===== src/rtl/plot_port_arbiter_pkg.sv =====
// Shared screen geometry, colour constants and clear-engine state type.
// The same geometry values feed the vga_adapter defparams.
package plot_port_arbiter_pkg;

    localparam int H_RES = 160;
    localparam int V_RES = 120;
    localparam int COL_W = 24;

    localparam logic [COL_W-1:0] BLACK = 24'h000000;
    localparam logic [COL_W-1:0] WHITE = 24'hFFFFFF;

    typedef enum logic {
        CLR_IDLE,
        CLR_SWEEP
    } clr_state_t;

    function automatic logic [1:0] wrap_inc(input logic [1:0] i, input int n);
        logic [2:0] s;
        s = {1'b0, i} + 3'd1;
        if (int'(s) >= n) s = '0;
        return s[1:0];
    endfunction

endpackage


===== src/rtl/plot_port_arbiter_clear.sv =====
// Full-screen clear sequencer: raster x/y counters, busy flag,
// latched fill colour and a done pulse on the final pixel.
module screen_clear_sequencer #(
    parameter int H_RES = plot_port_arbiter_pkg::H_RES,
    parameter int V_RES = plot_port_arbiter_pkg::V_RES,
    parameter int COL_W = plot_port_arbiter_pkg::COL_W
) (
    input  logic             clk,
    input  logic             resetn,
    input  logic             start_i,
    input  logic [COL_W-1:0] colour_i,
    output logic             busy_o,
    output logic [7:0]       x_o,
    output logic [7:0]       y_o,
    output logic [COL_W-1:0] colour_o,
    output logic             done_o
);
    import plot_port_arbiter_pkg::*;

    clr_state_t       state_q, state_d;
    logic [7:0]       x_q, x_d, y_q, y_d;
    logic [COL_W-1:0] col_q, col_d;
    logic             x_end, last;

    assign x_end = (x_q == 8'(H_RES - 1));
    assign last  = x_end && (y_q == 8'(V_RES - 1));

    always_comb begin
        state_d = state_q;
        x_d     = x_q;
        y_d     = y_q;
        col_d   = col_q;
        done_o  = 1'b0;
        case (state_q)
            CLR_IDLE: begin
                if (start_i) begin
                    state_d = CLR_SWEEP;
                    x_d     = '0;
                    y_d     = '0;
                    col_d   = colour_i;
                end
            end
            CLR_SWEEP: begin
                if (last) begin
                    state_d = CLR_IDLE;
                    done_o  = 1'b1;
                end else if (x_end) begin
                    x_d = '0;
                    y_d = y_q + 8'd1;
                end else begin
                    x_d = x_q + 8'd1;
                end
            end
            default: state_d = CLR_IDLE;
        endcase
    end

    always_ff @(posedge clk or negedge resetn) begin
        if (!resetn) begin
            state_q <= CLR_IDLE;
            x_q     <= '0;
            y_q     <= '0;
            col_q   <= BLACK;
        end else begin
            state_q <= state_d;
            x_q     <= x_d;
            y_q     <= y_d;
            col_q   <= col_d;
        end
    end

    assign busy_o   = (state_q == CLR_SWEEP);
    assign x_o      = x_q;
    assign y_o      = y_q;
    assign colour_o = col_q;

endmodule


===== src/rtl/plot_port_arbiter.sv =====
// Round-robin arbiter with burst lock and starvation cap sharing the
// vga_adapter pixel port; a clear sweep pre-empts every requester.
module plot_port_arbiter #(
    parameter int NUM_REQ  = 3,
    parameter int H_RES    = plot_port_arbiter_pkg::H_RES,
    parameter int V_RES    = plot_port_arbiter_pkg::V_RES,
    parameter int COL_W    = plot_port_arbiter_pkg::COL_W,
    parameter int LOCK_MAX = 64
) (
    input  logic                     clk,
    input  logic                     resetn,
    input  logic                     clear_start,
    input  logic [COL_W-1:0]         clear_colour,
    output logic                     clear_busy,
    input  logic [NUM_REQ-1:0]       req_valid,
    input  logic [NUM_REQ-1:0]       req_lock,
    input  logic [8*NUM_REQ-1:0]     req_x,
    input  logic [8*NUM_REQ-1:0]     req_y,
    input  logic [COL_W*NUM_REQ-1:0] req_colour,
    output logic [NUM_REQ-1:0]       req_ready,
    output logic [1:0]               grant_id,
    output logic [7:0]               plot_x,
    output logic [7:0]               plot_y,
    output logic [COL_W-1:0]         plot_colour,
    output logic                     plot
);
    import plot_port_arbiter_pkg::*;

    localparam int CW = $clog2(LOCK_MAX + 1);

    logic             clr_go, clr_done;
    logic [7:0]       clr_x, clr_y;
    logic [COL_W-1:0] clr_col;

    logic [1:0]    ptr_q, ptr_d, own_id_q, own_id_d, inel_id_q, inel_id_d;
    logic          own_q, own_d, inel_q, inel_d;
    logic [CW-1:0] cnt_q, cnt_d;

    logic             plot_q, plot_d;
    logic [7:0]       x_q, x_d, y_q, y_d;
    logic [COL_W-1:0] col_q, col_d;

    logic [1:0]       gid, idx;
    logic             found, other_v, may_lock;
    logic [7:0]       sel_x, sel_y;
    logic [COL_W-1:0] sel_c;

    assign clr_go = clear_start && !clear_busy;

    screen_clear_sequencer #(
        .H_RES(H_RES),
        .V_RES(V_RES),
        .COL_W(COL_W)
    ) u_clear (
        .clk     (clk),
        .resetn  (resetn),
        .start_i (clear_start),
        .colour_i(clear_colour),
        .busy_o  (clear_busy),
        .x_o     (clr_x),
        .y_o     (clr_y),
        .colour_o(clr_col),
        .done_o  (clr_done)
    );

    // Lock owner overrides the round-robin search; found == transfer.
    always_comb begin
        gid       = '0;
        found     = 1'b0;
        idx       = ptr_q;
        req_ready = '0;
        if (!clear_busy) begin
            if (own_q) begin
                gid   = own_id_q;
                found = req_valid[own_id_q];
            end else begin
                for (int k = 0; k < NUM_REQ; k++) begin
                    if (!found && req_valid[idx]) begin
                        gid   = idx;
                        found = 1'b1;
                    end
                    idx = wrap_inc(idx, NUM_REQ);
                end
            end
            req_ready[gid] = found;
        end
    end

    assign grant_id = gid;

    always_comb begin
        sel_x = '0;
        sel_y = '0;
        sel_c = '0;
        for (int i = 0; i < NUM_REQ; i++) begin
            if (gid == 2'(i)) begin
                sel_x = req_x[8*i +: 8];
                sel_y = req_y[8*i +: 8];
                sel_c = req_colour[COL_W*i +: COL_W];
            end
        end
    end

    always_comb begin
        other_v = 1'b0;
        for (int i = 0; i < NUM_REQ; i++) begin
            if (2'(i) != inel_id_q && req_valid[i]) other_v = 1'b1;
        end
    end

    always_comb begin
        ptr_d     = ptr_q;
        own_d     = own_q;
        own_id_d  = own_id_q;
        cnt_d     = cnt_q;
        inel_d    = inel_q;
        inel_id_d = inel_id_q;
        may_lock  = !(inel_q && inel_id_q == gid && other_v);
        if (inel_q && (!other_v || (found && gid != inel_id_q) || clr_done))
            inel_d = 1'b0;
        if (own_q) begin
            cnt_d = (cnt_q == CW'(LOCK_MAX)) ? cnt_q : cnt_q + CW'(1);
            if (!req_lock[own_id_q]) begin
                own_d = 1'b0;
                cnt_d = '0;
                ptr_d = wrap_inc(own_id_q, NUM_REQ);
            end else if (cnt_d == CW'(LOCK_MAX)) begin
                own_d     = 1'b0;
                cnt_d     = '0;
                ptr_d     = wrap_inc(own_id_q, NUM_REQ);
                inel_d    = 1'b1;
                inel_id_d = own_id_q;
            end
        end else if (found) begin
            if (req_lock[gid] && may_lock) begin
                own_d    = 1'b1;
                own_id_d = gid;
                cnt_d    = CW'(1);
            end else begin
                ptr_d = wrap_inc(gid, NUM_REQ);
            end
        end
        if (clr_go) begin
            own_d  = 1'b0;
            cnt_d  = '0;
            inel_d = 1'b0;
        end
    end

    always_comb begin
        plot_d = 1'b0;
        x_d    = x_q;
        y_d    = y_q;
        col_d  = col_q;
        unique case (1'b1)
            clear_busy: begin
                plot_d = 1'b1;
                x_d    = clr_x;
                y_d    = clr_y;
                col_d  = clr_col;
            end
            found: begin
                plot_d = 1'b1;
                x_d    = sel_x;
                y_d    = sel_y;
                col_d  = sel_c;
            end
            default: ;
        endcase
    end

    always_ff @(posedge clk or negedge resetn) begin
        if (!resetn) begin
            ptr_q     <= '0;
            own_q     <= 1'b0;
            own_id_q  <= '0;
            cnt_q     <= '0;
            inel_q    <= 1'b0;
            inel_id_q <= '0;
            plot_q    <= 1'b0;
            x_q       <= '0;
            y_q       <= '0;
            col_q     <= BLACK;
        end else begin
            ptr_q     <= ptr_d;
            own_q     <= own_d;
            own_id_q  <= own_id_d;
            cnt_q     <= cnt_d;
            inel_q    <= inel_d;
            inel_id_q <= inel_id_d;
            plot_q    <= plot_d;
            x_q       <= x_d;
            y_q       <= y_d;
            col_q     <= col_d;
        end
    end

    assign plot        = plot_q;
    assign plot_x      = x_q;
    assign plot_y      = y_q;
    assign plot_colour = col_q;

endmodule


===== config.mk =====
export PLATFORM = ihp-sg13g2
export DESIGN_NAME = plot_port_arbiter
export DESIGN_NICKNAME = d
export VERILOG_FILES = /design/src/rtl/plot_port_arbiter_pkg.sv /design/src/rtl/plot_port_arbiter_clear.sv /design/src/rtl/plot_port_arbiter.sv
export SDC_FILE = /design/constraint.sdc
export NUM_CORES = 1
export LEC_CHECK = 0
export ABC_AREA = 1
export BUFFER_PORTS_ARGS = -buffer_cell sg13g2_buf_2
export CORE_UTILIZATION = 45
export DETAILED_ROUTE_END_ITERATION = 8
export GPL_TIMING_DRIVEN = 0
export PLACE_DENSITY = 0.78
export REMOVE_ABC_BUFFERS = 1
export SETUP_SLACK_MARGIN = 0.4
export SLEW_MARGIN = 20
export SYNTH_ARGS = -nofsm -noshare
export SYNTH_HDL_FRONTEND = slang
export SYNTH_SLANG_ARGS = --single-unit

===== constraint.sdc =====
create_clock -name clk -period 2.05 [get_ports clk]
set_input_delay 0.3075 -clock clk [delete_from_list [all_inputs] [get_ports clk]]
set_output_delay 0.3075 -clock clk [all_outputs]
set_load 0.02 [all_outputs]

==> results of run 1 <==
power by group:
part,internal (mW),switching [mW],total (mW)
combinational,0.150,0.131,0.281
sequential,2.56,0.0192,2.58
clock,1.19,0.619,1.81
stage by stage:
step,hold WS (ns),util [%],instances,total power [mW]
floorplan,0.264,-,606,2.68
global placement,0.277,52.9,805,2.84
detailed placement,0.281,55.4,876,2.85
CTS,0.172,65.6,986,4.67
global route,0.163,68.2,1010,4.77
finish,0.191,68.2,1010,4.67
cells in the mapped netlist:
master	instances	area (sq um)
nand2_1	154	1120
dfrbpq_1	97	4750
nand3_1	43	390
o21ai_1	41	372
a21oi_1	40	363
inv_1	38	207
a22oi_1	35	380
nor2_1	35	254
mux2_1	20	363
a221oi_1	16	232
buf_1	16	116
nor2b_1	13	118
nand2_2	12	131
nor3_1	12	109
nor2_2	9	98.0
buf_2	8	72.6
nand3b_1	7	88.9
buf_4	6	87.1
nand2b_1	6	54.4
buf_8	5	118
inv_2	5	36.3
xnor2_1	5	72.6
a21o_1	3	38.1
and2_1	3	27.2
nand4_1	3	32.7
nor2b_2	2	25.4
nor3_2	2	32.7
or4_1	2	29.0
buf_16	1	45.4
inv_4	1	10.9
nor4_1	1	10.9
xor2_1	1	14.5
metal layers:
| metal | part of all wire, % | vias up |
|---|---|---|
| Metal3 | 42 | 323 |
| Metal5 | 0.032 | - |
| Metal4 | 8.6 | 2 |
| Metal2 | 49 | 2859 |
| Metal1 | - | 2995 |
path summary, 6_finish.rpt:
check,endpoint
setup / recovery,own_id_q[1]
hold / removal,u_clear.colour_o[17]
setup reg to reg,own_id_q[1]
hold reg to reg,plot_colour[9]
max in group asynchronous,u_clear.colour_o[16]
min in group asynchronous,plot_y[7]
registers in the layout (all words and copies together) (netlist names), 7 cells and up:
name	count
plot_colour	24
u_clear.x_o	8
plot_x	8
u_clear.colour_o	24
cnt_q	7
u_clear.y_o	8
plot_y	8
repair_timing:
item / 4_1_cts / 5_1_grt
cloned: 0 / 0
gates resized for setup: 135 / 55
setup endpoints to repair: 75 / 70
pin swaps: 32 / 37
setup buffers: 78 / 24
cell families after synthesis:
logic type	after synthesis
compound gates	135
flops	97
simple gates	304
buf+inv	80
mux	20
xor+xnor	6
final cells by class:
| type | instances | area share (%) |
|---|---|---|
| clock buffers | 17 | 5.21 |
| clock inverters | 15 | 0.568 |
| inverters | 44 | 1.97 |
| multi-input cells | 465 | 31.8 |
| flip-flops and latches | 97 | 33.1 |
| repair buffers | 372 | 27.3 |
worst max-delay path: stages, from the launching register on:
cell and delay (ns):
dfrbpq_2 0.21, nor2_2 0.11, buf_1 0.11, inv_2 0.03, o21ai_1 0.10, nor2b_2 0.06
buf_2 0.08, nor2_2 0.08, nand2_2 0.06, nand2_2 0.05, nand3_1 0.10, buf_1 0.10
buf_1 0.07, buf_1 0.07, buf_2 0.09, nand2_2 0.04, nand2_2 0.06, nand3_1 0.07
buf_1 0.12, nand4_1 0.14, buf_4 0.12, o21ai_1 0.11
==> run summary, run 1 <==
Simple-gate area share of the yosys netlist = 25.7%
Clk sink count = 97
Vias in the first global route = 5997
Vias/cell = 6.12
DRT iter0 DRCs = 492
Most common cell after layout, fill and taps aside = buf_2
Crit path time final = 2.13 ns
Combinational family with the most area after synthesis = simple AND/OR/NAND/NOR gates
Post-synthesis xor/xnor area fraction = 0.889%
Die Height = 183 um
Wire length per cell = 30.8 um
Area grow syn2layout = 46.8%
Leakage = 551 nW
CTS max path bufs = 2
Clk pin slew, worst setup/hold paths = 0.03 ns
Metal2 wire length = 15.4 mm
FMAX = 470 MHz
Unrepaired setup endpoints after global routing = true
Fin crit share = 104%
Port Buf Inserts = 199
CP Capture Type = flop
Multi-input gate area = 0.00457 sq mm
Initial antenna violation count = 0
Largest net degree at the start of global routing = 17
Pins over their fanout limit = 1
First-pass detailed-route iteration total = 4
CTS root buf = buf_8
Flops & latches, synth = 97
Post-Syn Area per Cell = 15.3 sq um
Post-detail-place hpwl = 21.8 mm
Distinct cell type count after synthesis = 32
Total grt overflow = 0
GRT Metal4 Usage = 1.08%
DR WL Metal3 = 13.1 mm
PD cells = 325 mW/mm^2
Finished Cell Area = 0.0144 sq mm
Compound-Gate Fraction of Synth Area = 14.1%
CP Data Required Time = 2.20 ns
DIE AREA = 0.0333 sq mm
TritonCTS Buffers = 17
Placer Congestion = 0.547
GR Layer Usage Metal3 = 17.6%
Failing checks = max-fanout violations, negative setup slack
R2R setup slack = -0.08 ns
WHS Path Cells = 3
# fillers = 971
Total GRT Usage = 11.7%
# IOs = 200
HP Start = clear_colour[17]
CTS tree = built
Crit path setup slack, layout = -0.0785 ns
Gr busiest metal = Metal2
Worst Path Arrival = 2.28 ns
Final Hold Vio Count = 0
Worst reg2reg path startpoint = ptr_q[0]
Worst slack, placed = -0.358 ns
Max cap viols = 0
DRC Markers = 0
Worst-Skew Late Latency = 0.30 ns
Die Wd = 183 um
VDD IR max = 8840 uV
Pins Over Slew Limit = 0
First-pass GRT wire length = 43.8 mm
H-Tree Depth = 4
Clk_skew = 0.0110 ns
Worst setup startpoint = ptr_q[0]
Num rows = 38
Worst hold-check path type = in2reg
Starting Density = 46.4%
Share of layout cells above drive strength 1 = 35.9%
Metal4 wire len = 2.67 mm
Reg2reg path depth = 21
Worst rel slew slack = 89.2%
CTS Hold Bufs = 0
Worst Tran Pin Value = 0.271 ns
Ys Warns = 1
Vias = 6179
N_diodes = 0
Proportion of synthesized area in mux cells = 3.70%
Final setup viols = 15
Final net count = 1150
Wirelength, routed = 31.1 mm
Num tapcells = 0
Metal2 usage = 29.5%
Register Area = 0.00476 sq mm
Core Area = 0.0211 sq mm
Setup TNS = -0.576 ns
Cell Area, Synth = 0.00980 sq mm
Register area share after synthesis = 48.5%
DRT antenna net count = 0
Gate Count Post-Synth = 642
Placed cell area = 0.0117 sq mm
Crit path kind = reg2reg
Critical Path Start Type = flop
Crit-path max FO = 6
Most frequent cells in the layout = 214 x buf_2, 137 x nand2_1, 114 x buf_1
Status = finished with violations
(Power assumes the default switching activity.)
==> inputs of run 2 (changes only) <==
==> constraint.sdc (replaced) <==
create_clock -name clk -period 2.5 [get_ports clk]
set_input_delay 0.375 -clock clk [delete_from_list [all_inputs] [get_ports clk]]
set_output_delay 0.375 -clock clk [all_outputs]
set_load 0.02 [all_outputs]
==> run summary, run 2 (synthesized netlist as in run 1, its figures left out) <==
R2R setup slack = 0.50 ns (+0.58 ns)
Clk network pwr share = 38.7% (about the same)
CTS max path bufs = 2 (unchanged)
Crit path time final = 2.03 ns
Overall power = 3.80 mW (-19%)
TritonCTS Buffers = 17 (unchanged)
N_diodes = 0 (unchanged)
Placed Cells = 876 (unchanged)
Initial antenna violation count = 0 (unchanged)
Num tapcells = 0 (unchanged)
Crit path setup slack, layout = 0.468 ns (+0.546 ns)
Sw frac = 16.1% (-0.39 points)
Critical Path Start Type = flop
Placer Congestion = 0.547 (unchanged)
Unrepaired setup endpoints after global routing = true
Wirelength, routed = 27.5 mm (-11%)
Final net count = 1079 (-6.2%)
Crit path kind = reg2out
Total GRT Usage = 10.7% (-0.93 points)
Die Wd = 183 um (unchanged)
Sw Pwr = 611 uW (-21%)
Flop pwr share = 55.7% (+0.4 points)
# IOs = 200 (unchanged)
Vias in the first global route = 5555 (-7.4%)
Cell Int Power = 3.19 mW (-18%)
Clk sink count = 97 (unchanged)
Final setup viols = 0 (-15)
First-pass detailed-route iteration total = 5 (+1)
Pins Over Slew Limit = 0 (unchanged)
Worst-Skew Late Latency = 0.29 ns (about the same)
Pins over their fanout limit = 1 (unchanged)
Slowest stage delay, CP = 0.21 ns (about the same)
Total grt overflow = 0 (unchanged)
Worst Path Arrival = 1.66 ns (-0.62 ns)
Largest net degree at the start of global routing = 17 (unchanged)
Vias/cell = 6.02 (-1.6%)
Crit-path max FO = 8 (+2)
Gate power share = 5.6% (-0.4 points)
Status = finished with violations
DR WL Metal3 = 12.2 mm (-6.8%)
Most common cell after layout, fill and taps aside = buf_2
Non-filler instance count after layout = 939 (-7.0%)
DIE AREA = 0.0333 sq mm (unchanged)
VDD IR max = 3430 uV (-61%)
Final Hold Vio Count = 0 (unchanged)
Die Height = 183 um (unchanged)
H-Tree Depth = 4 (unchanged)
CTS tree = built
CP max-delay cell = dfrbpq_2
Clk pin slew, worst setup/hold paths = 0.03 ns (about the same)
CP Capture Type = output pin
Port Buf Inserts = 199 (unchanged)
Metal4 wire len = 1.34 mm (-50%)
Metal2 wire length = 14.0 mm (-8.6%)
Max cap viols = 0 (unchanged)
Share of layout cells above drive strength 1 = 30.6% (-5.4 points)
Setup TNS = 0 ns (+0.576 ns)
Starting Density = 46.4% (unchanged)
Num rows = 38 (unchanged)
Core Area = 0.0211 sq mm (unchanged)
Fin crit share = 81.3%
CP Data Required Time = 2.12 ns (-0.08 ns)
CTS root buf = buf_8
Area grow syn2layout = 32.2%
Most frequent cells in the layout = 210 x buf_2, 150 x nand2_1, 94 x dfrbpq_1
FMAX = 492 MHz
Leakage = 592 nW (+7.4%)
DRT antenna net count = 0 (unchanged)
Failing checks = max-fanout violations
DRT iter0 DRCs = 399 (-19%)
Worst-path cell chain = buf_1 > nor2_2 > nand2_1 > nor2b_2 > nand3_1 > nand2_1 > nand2_2 > inv_2 > nor2_2 > buf_8 > inv_4 > buf_8 > nor2_2 > buf_8 > buf_4
Worst rel slew slack = 88.6% (-0.64 points)
DRC Markers = 0 (unchanged)
Worst hold-check path type = in2reg
Post-detail-place hpwl = 21.8 mm (unchanged)
Worst slack, placed = -0.0130 ns (+0.345 ns)
PD cells = 293 mW/mm^2 (-9.7%)
Vias = 5652 (-8.5%)
Wire length per cell = 29.3 um (-4.7%)
Worst Tran Pin Value = 0.287 ns (+0.0161 ns)
Clk_skew = 0.00485 ns (-0.00611 ns)
First-pass GRT wire length = 40.4 mm (-7.8%)
[run 2: path summary, 6_finish.rpt]
kind	start	end	cells after the start
setup / recovery	ptr_q[1]	req_ready[0]	15
hold / removal	clear_colour[5]	u_clear.colour_o[5]	3
setup reg to reg	ptr_q[1]	plot_y[0]	16
hold reg to reg	plot_colour[9]	plot_colour[9]	2
max in group asynchronous	resetn	plot_x[0]	4
min in group asynchronous	resetn	plot_y[7]	3
[run 2: per-stage QoR]
step / util, % / hold slack (ns) / instance area [sq um]
floorplan: - / 0.264 / 9360
global placement: 52.9 / 0.277 / 11200
detailed placement: 55.4 / 0.281 / 11700
CTS: 60.1 / 0.240 / 12700
global route: 61.4 / 0.244 / 13000
finish: 61.4 / 0.259 / 13000
[run 2: repair_timing]
action / 4_1_cts / 5_1_grt
setup buffers: 10 / 21
pin swaps: 3 / 9
gates resized for setup: 25 / 28
hold buffers: 0 / 0
gates cloned: 0 / 0
setup endpoints to repair: 42 / 42
[run 2: metal layers]
metal | vias up | part of all wire, % | GRT usage [%]
Metal2 | 2609 | 51 | 26.8
Metal1 | 2851 | - | -
Metal5 | - | 0.018 | 0
Metal3 | 190 | 44 | 16.9
Metal4 | 2 | 4.9 | 0.350
[run 2: layout make-up]
class,instances,area (sq um)
Clock inverter,15,81.6
Multi-Input combinational cell,465,4410
Fill cell,1132,8140
Clock buffer,17,749
Timing Repair Buffer,301,2700
Sequential cell,97,4760
Inverter,44,263
[run 2: power groups by stage]
stage	Sequential, mW	Clock (mW)	Combinational (mW)
after floorplan	2.14	0	0.0542
after global placement	2.14	0	0.191
after detailed placement	2.13	0	0.206
after CTS	2.12	1.49	0.208
after global routing	2.12	1.54	0.230
final	2.12	1.47	0.212
[run 2: critical path: cells and delay by family, from the launching register on]
kind | cells | cell delay (ns)
buf+inv | 7 | 0.54
flops | 1 | 0.21
simple gates | 8 | 0.59
==> inputs of run 3 (changes only) <==
--- a/config.mk
+++ b/config.mk
@@ -5,12 +5,12 @@
 export SDC_FILE = /design/constraint.sdc
 export NUM_CORES = 1
 export LEC_CHECK = 0
-export ABC_AREA = 1
+export ABC_AREA = 0
 export BUFFER_PORTS_ARGS = -buffer_cell sg13g2_buf_2
 export CORE_UTILIZATION = 45
 export DETAILED_ROUTE_END_ITERATION = 8
 export GPL_TIMING_DRIVEN = 0
-export PLACE_DENSITY = 0.78
+export PLACE_DENSITY = 0.82
 export REMOVE_ABC_BUFFERS = 1
 export SETUP_SLACK_MARGIN = 0.4
 export SLEW_MARGIN = 20
==> constraint.sdc (replaced) <==
create_clock -name clk -period 1.75 [get_ports clk]
set_input_delay 0.2625 -clock clk [delete_from_list [all_inputs] [get_ports clk]]
set_output_delay 0.2625 -clock clk [all_outputs]
set_load 0.02 [all_outputs]
==> run summary, run 3 <==
Status = finished with violations
Failing checks = max-fanout violations, negative setup slack
PD cells = 446 mW/mm^2 (+52%)
Fin crit share = 111%
Core Util, Final = 71.0% (+9.6 points)
Flops & latches, synth = 97 (unchanged)
Crit path time final = 1.95 ns
Worst hold-check path type = in2reg
Sw Pwr = 1.33 mW (+120%)
# fillers = 922 (-19%)
Gate Count Post-Synth = 580 (-9.7%)
Worst Tran Pin Value = 0.272 ns (-0.0152 ns)
CTS tree = built
CTS root buf = buf_8
CP Data Required Time = 1.94 ns (-0.18 ns)
DRT antenna net count = 0 (unchanged)
Starting Density = 46.2% (-0.27 points)
Worst setup startpoint = ptr_q[0]
Distinct cell type count after synthesis = 32 (unchanged)
Slowest stage delay, CP = 0.21 ns (about the same)
Crit path kind = reg2reg
Total GRT Usage = 11.9% (+1.1 points)
Area leader, netlist = dfrbpq_1
Post-synth top cells = 97 x dfrbpq_1, 73 x nand2_1, 61 x o21ai_1
Unrepaired setup endpoints after global routing = true
Most common cell after layout, fill and taps aside = buf_2
Crit-path max FO = 4 (-4)
DIE AREA = 0.0330 sq mm (-1.0%)
Worst slack, placed = -0.835 ns (-0.822 ns)
HP Start = req_x[16]
Share of layout cells above drive strength 1 = 38.0% (+7.4 points)
Register area share after synthesis = 49.1% (+0.61 points)
Flop pwr share = 53.4% (-2.3 points)
Min Hold Slack = 0.136 ns (-0.124 ns)
Post-detail-place hpwl = 21.7 mm (-0.68%)
Worst Path Arrival = 2.14 ns (+0.48 ns)
VDD IR max = 17600 uV (+410%)
Final setup viols = 19 (+19)
Initial antenna violation count = 0 (unchanged)
Clk pin slew, worst setup/hold paths = 0.03 ns (about the same)
Area grow syn2layout = 53.8%
Num rows = 38 (unchanged)
Die Height = 182 um (-0.50%)
Top cells by area, synth = dfrbpq_1 49%, a221oi_1 6.0%, o21ai_1 5.7%, nand2_1 5.5%, mux2_1 5.2%
Clk sink count = 97 (unchanged)
Max cap viols = 0 (unchanged)
Post-Syn Area per Cell = 16.7 sq um (+9.3%)
Num tapcells = 0 (unchanged)
Main synth FF type = dfrbpq_1
Worst rel slew slack = 89.2% (+0.61 points)
Clk_skew = 0.0207 ns (+0.0159 ns)
H-Tree Depth = 4 (unchanged)
Sw frac = 20.0% (+3.9 points)
Worst-Skew Late Latency = 0.31 ns (+0.02 ns)
Share of the synthesized area in the top cell type = 49.1% (+0.61 points)
Largest net degree at the start of global routing = 17 (unchanged)
Ys Warns = 1 (unchanged)
Cell Int Power = 5.32 mW (+67%)
DRT iter0 DRCs = 390 (-2.3%)
Core Area = 0.0210 sq mm (-0.65%)
Gate power share = 15.0% (+9.4 points)
CTS max path bufs = 2 (unchanged)
Multi-input gate area = 0.00450 sq mm (+2.2%)
Pins over their fanout limit = 1 (unchanged)
First-pass detailed-route iteration total = 5 (unchanged)
Pins Over Slew Limit = 0 (unchanged)
CP Capture Type = flop
FMAX = 513 MHz
Die Wd = 182 um (-0.50%)
Port Buf Inserts = 199 (unchanged)
Final Hold Vio Count = 0 (unchanged)
Clk network pwr share = 31.6% (-7.1 points)
Final net count = 1083 (+0.37%)
Placer Congestion = 0.580 (+6.1%)
CP max-delay cell = mux2_1
Worst reg2reg path startpoint = ptr_q[0]
Critical Path Start Type = flop
TritonCTS Buffers = 17 (unchanged)
Register Area = 0.00477 sq mm (+0.19%)
Crit path setup slack, layout = -0.198 ns (-0.665 ns)
Cell Area, Synth = 0.00968 sq mm (-1.2%)
Vias = 6017 (+6.5%)
Worst-path cell chain = buf_2 > nand2_2 > a22oi_1 > buf_1 > buf_1 > buf_1 > buf_1 > buf_2 > buf_2 > buf_2 > nand3b_1 > mux2_2 > buf_1 > a22oi_1 > o21ai_1 > mux2_1
Count leader, synth = dfrbpq_1
Vias in the first global route = 5852 (+5.3%)
First-pass GRT wire length = 43.5 mm (+7.6%)
Total grt overflow = 0 (unchanged)
Wire length per cell = 33.2 um (+13%)
Wirelength, routed = 31.3 mm (+14%)
Leakage = 529 nW (-11%)
Most frequent cell on the critical path = buf_1
# IOs = 200 (unchanged)
Vias/cell = 6.38 (+6.0%)
DRC Markers = 0 (unchanged)
N_diodes = 0 (unchanged)
Most frequent cells in the layout = 221 x buf_2, 89 x dfrbpq_1, 87 x buf_1
[run 3: cell count changes after synthesis, sizes merged, moves of 8 or more]
cell,change
a21o,+25
a221oi,+24
buf,+15
inv,-27
mux2,+12
nand2,-92
nand3,-33
nor2,-15
nor2b,-8
o21ai,+20
[run 3: cells by family after synthesis]
group,count (synthesis),synth area share (%)
AO/OA/AOI/OAI,198,22.4
XOR/XNOR,12,1.80
buffers and inverters,68,5.55
flip-flops,97,49.1
multiplexers,32,6.07
AND/OR/NAND/NOR,173,15.1
[run 3: metal layers]
layer   track usage [%]  wire length (um)  vias up
Metal1                -                 -     2903
Metal2             29.7             15800     2785
Metal3             18.3             13100      321
Metal4            0.695              2270        8
Metal5                0                93        -
[run 3: worst paths after layout]
check,to,slack (ns),cells past startpoint
min in group asynchronous,u_clear.y_o[7],0.32,2
min,plot_x[0],0.14,3
max in group asynchronous,u_clear.colour_o[13],0.59,5
max reg2reg,ptr_q[0],-0.20,16
max,ptr_q[0],-0.20,16
min reg2reg,plot_colour[11],0.29,2
[run 3: critical path: cells and delay by family (launching register included)]
kind	cells	cell delay [ns]
mux	2	0.33
buf+inv	9	0.71
simple gates	2	0.16
compound gates	3	0.43
flops	1	0.20
[run 3: layout make-up]
type / count / area share, %
multi-input combinational: 415 / 30.2
clock buffer: 17 / 5.03
sequential: 97 / 32.0
clock inverter: 15 / 0.548
inverter: 17 / 0.707
timing repair buffer: 382 / 31.4
[run 3: power groups by stage]
stage                     clock network (mW)  registers [mW]  logic [mW]
final                                   2.10            3.55       0.996
after floorplan                            0            3.61       0.287
after global routing                    2.21            3.57        1.06
after global placement                     0            3.56       0.692
after CTS                               2.11            3.54       0.875
after detailed placement                   0            3.56       0.739
[run 3: what timing repair did]
item / CTS / global route
gates cloned: 0 / 0
pin swaps: 38 / 68
setup endpoints to repair: 98 / 82
hold buffers: 0 / 0
resized for setup: 184 / 74
setup buffers: 69 / 38
[run 3: metrics by stage]
stage	total power [mW]	TNS [ns]	instances	instance area, sq um
after CTS	6.53	0	905	14000
after floorplan	3.89	-46.36	529	9240
after global routing	6.85	-4.23	943	14900
after global placement	4.25	-156.63	728	11000
after detailed placement	4.30	-26.11	804	11600
final	6.64	-1.74	943	14900
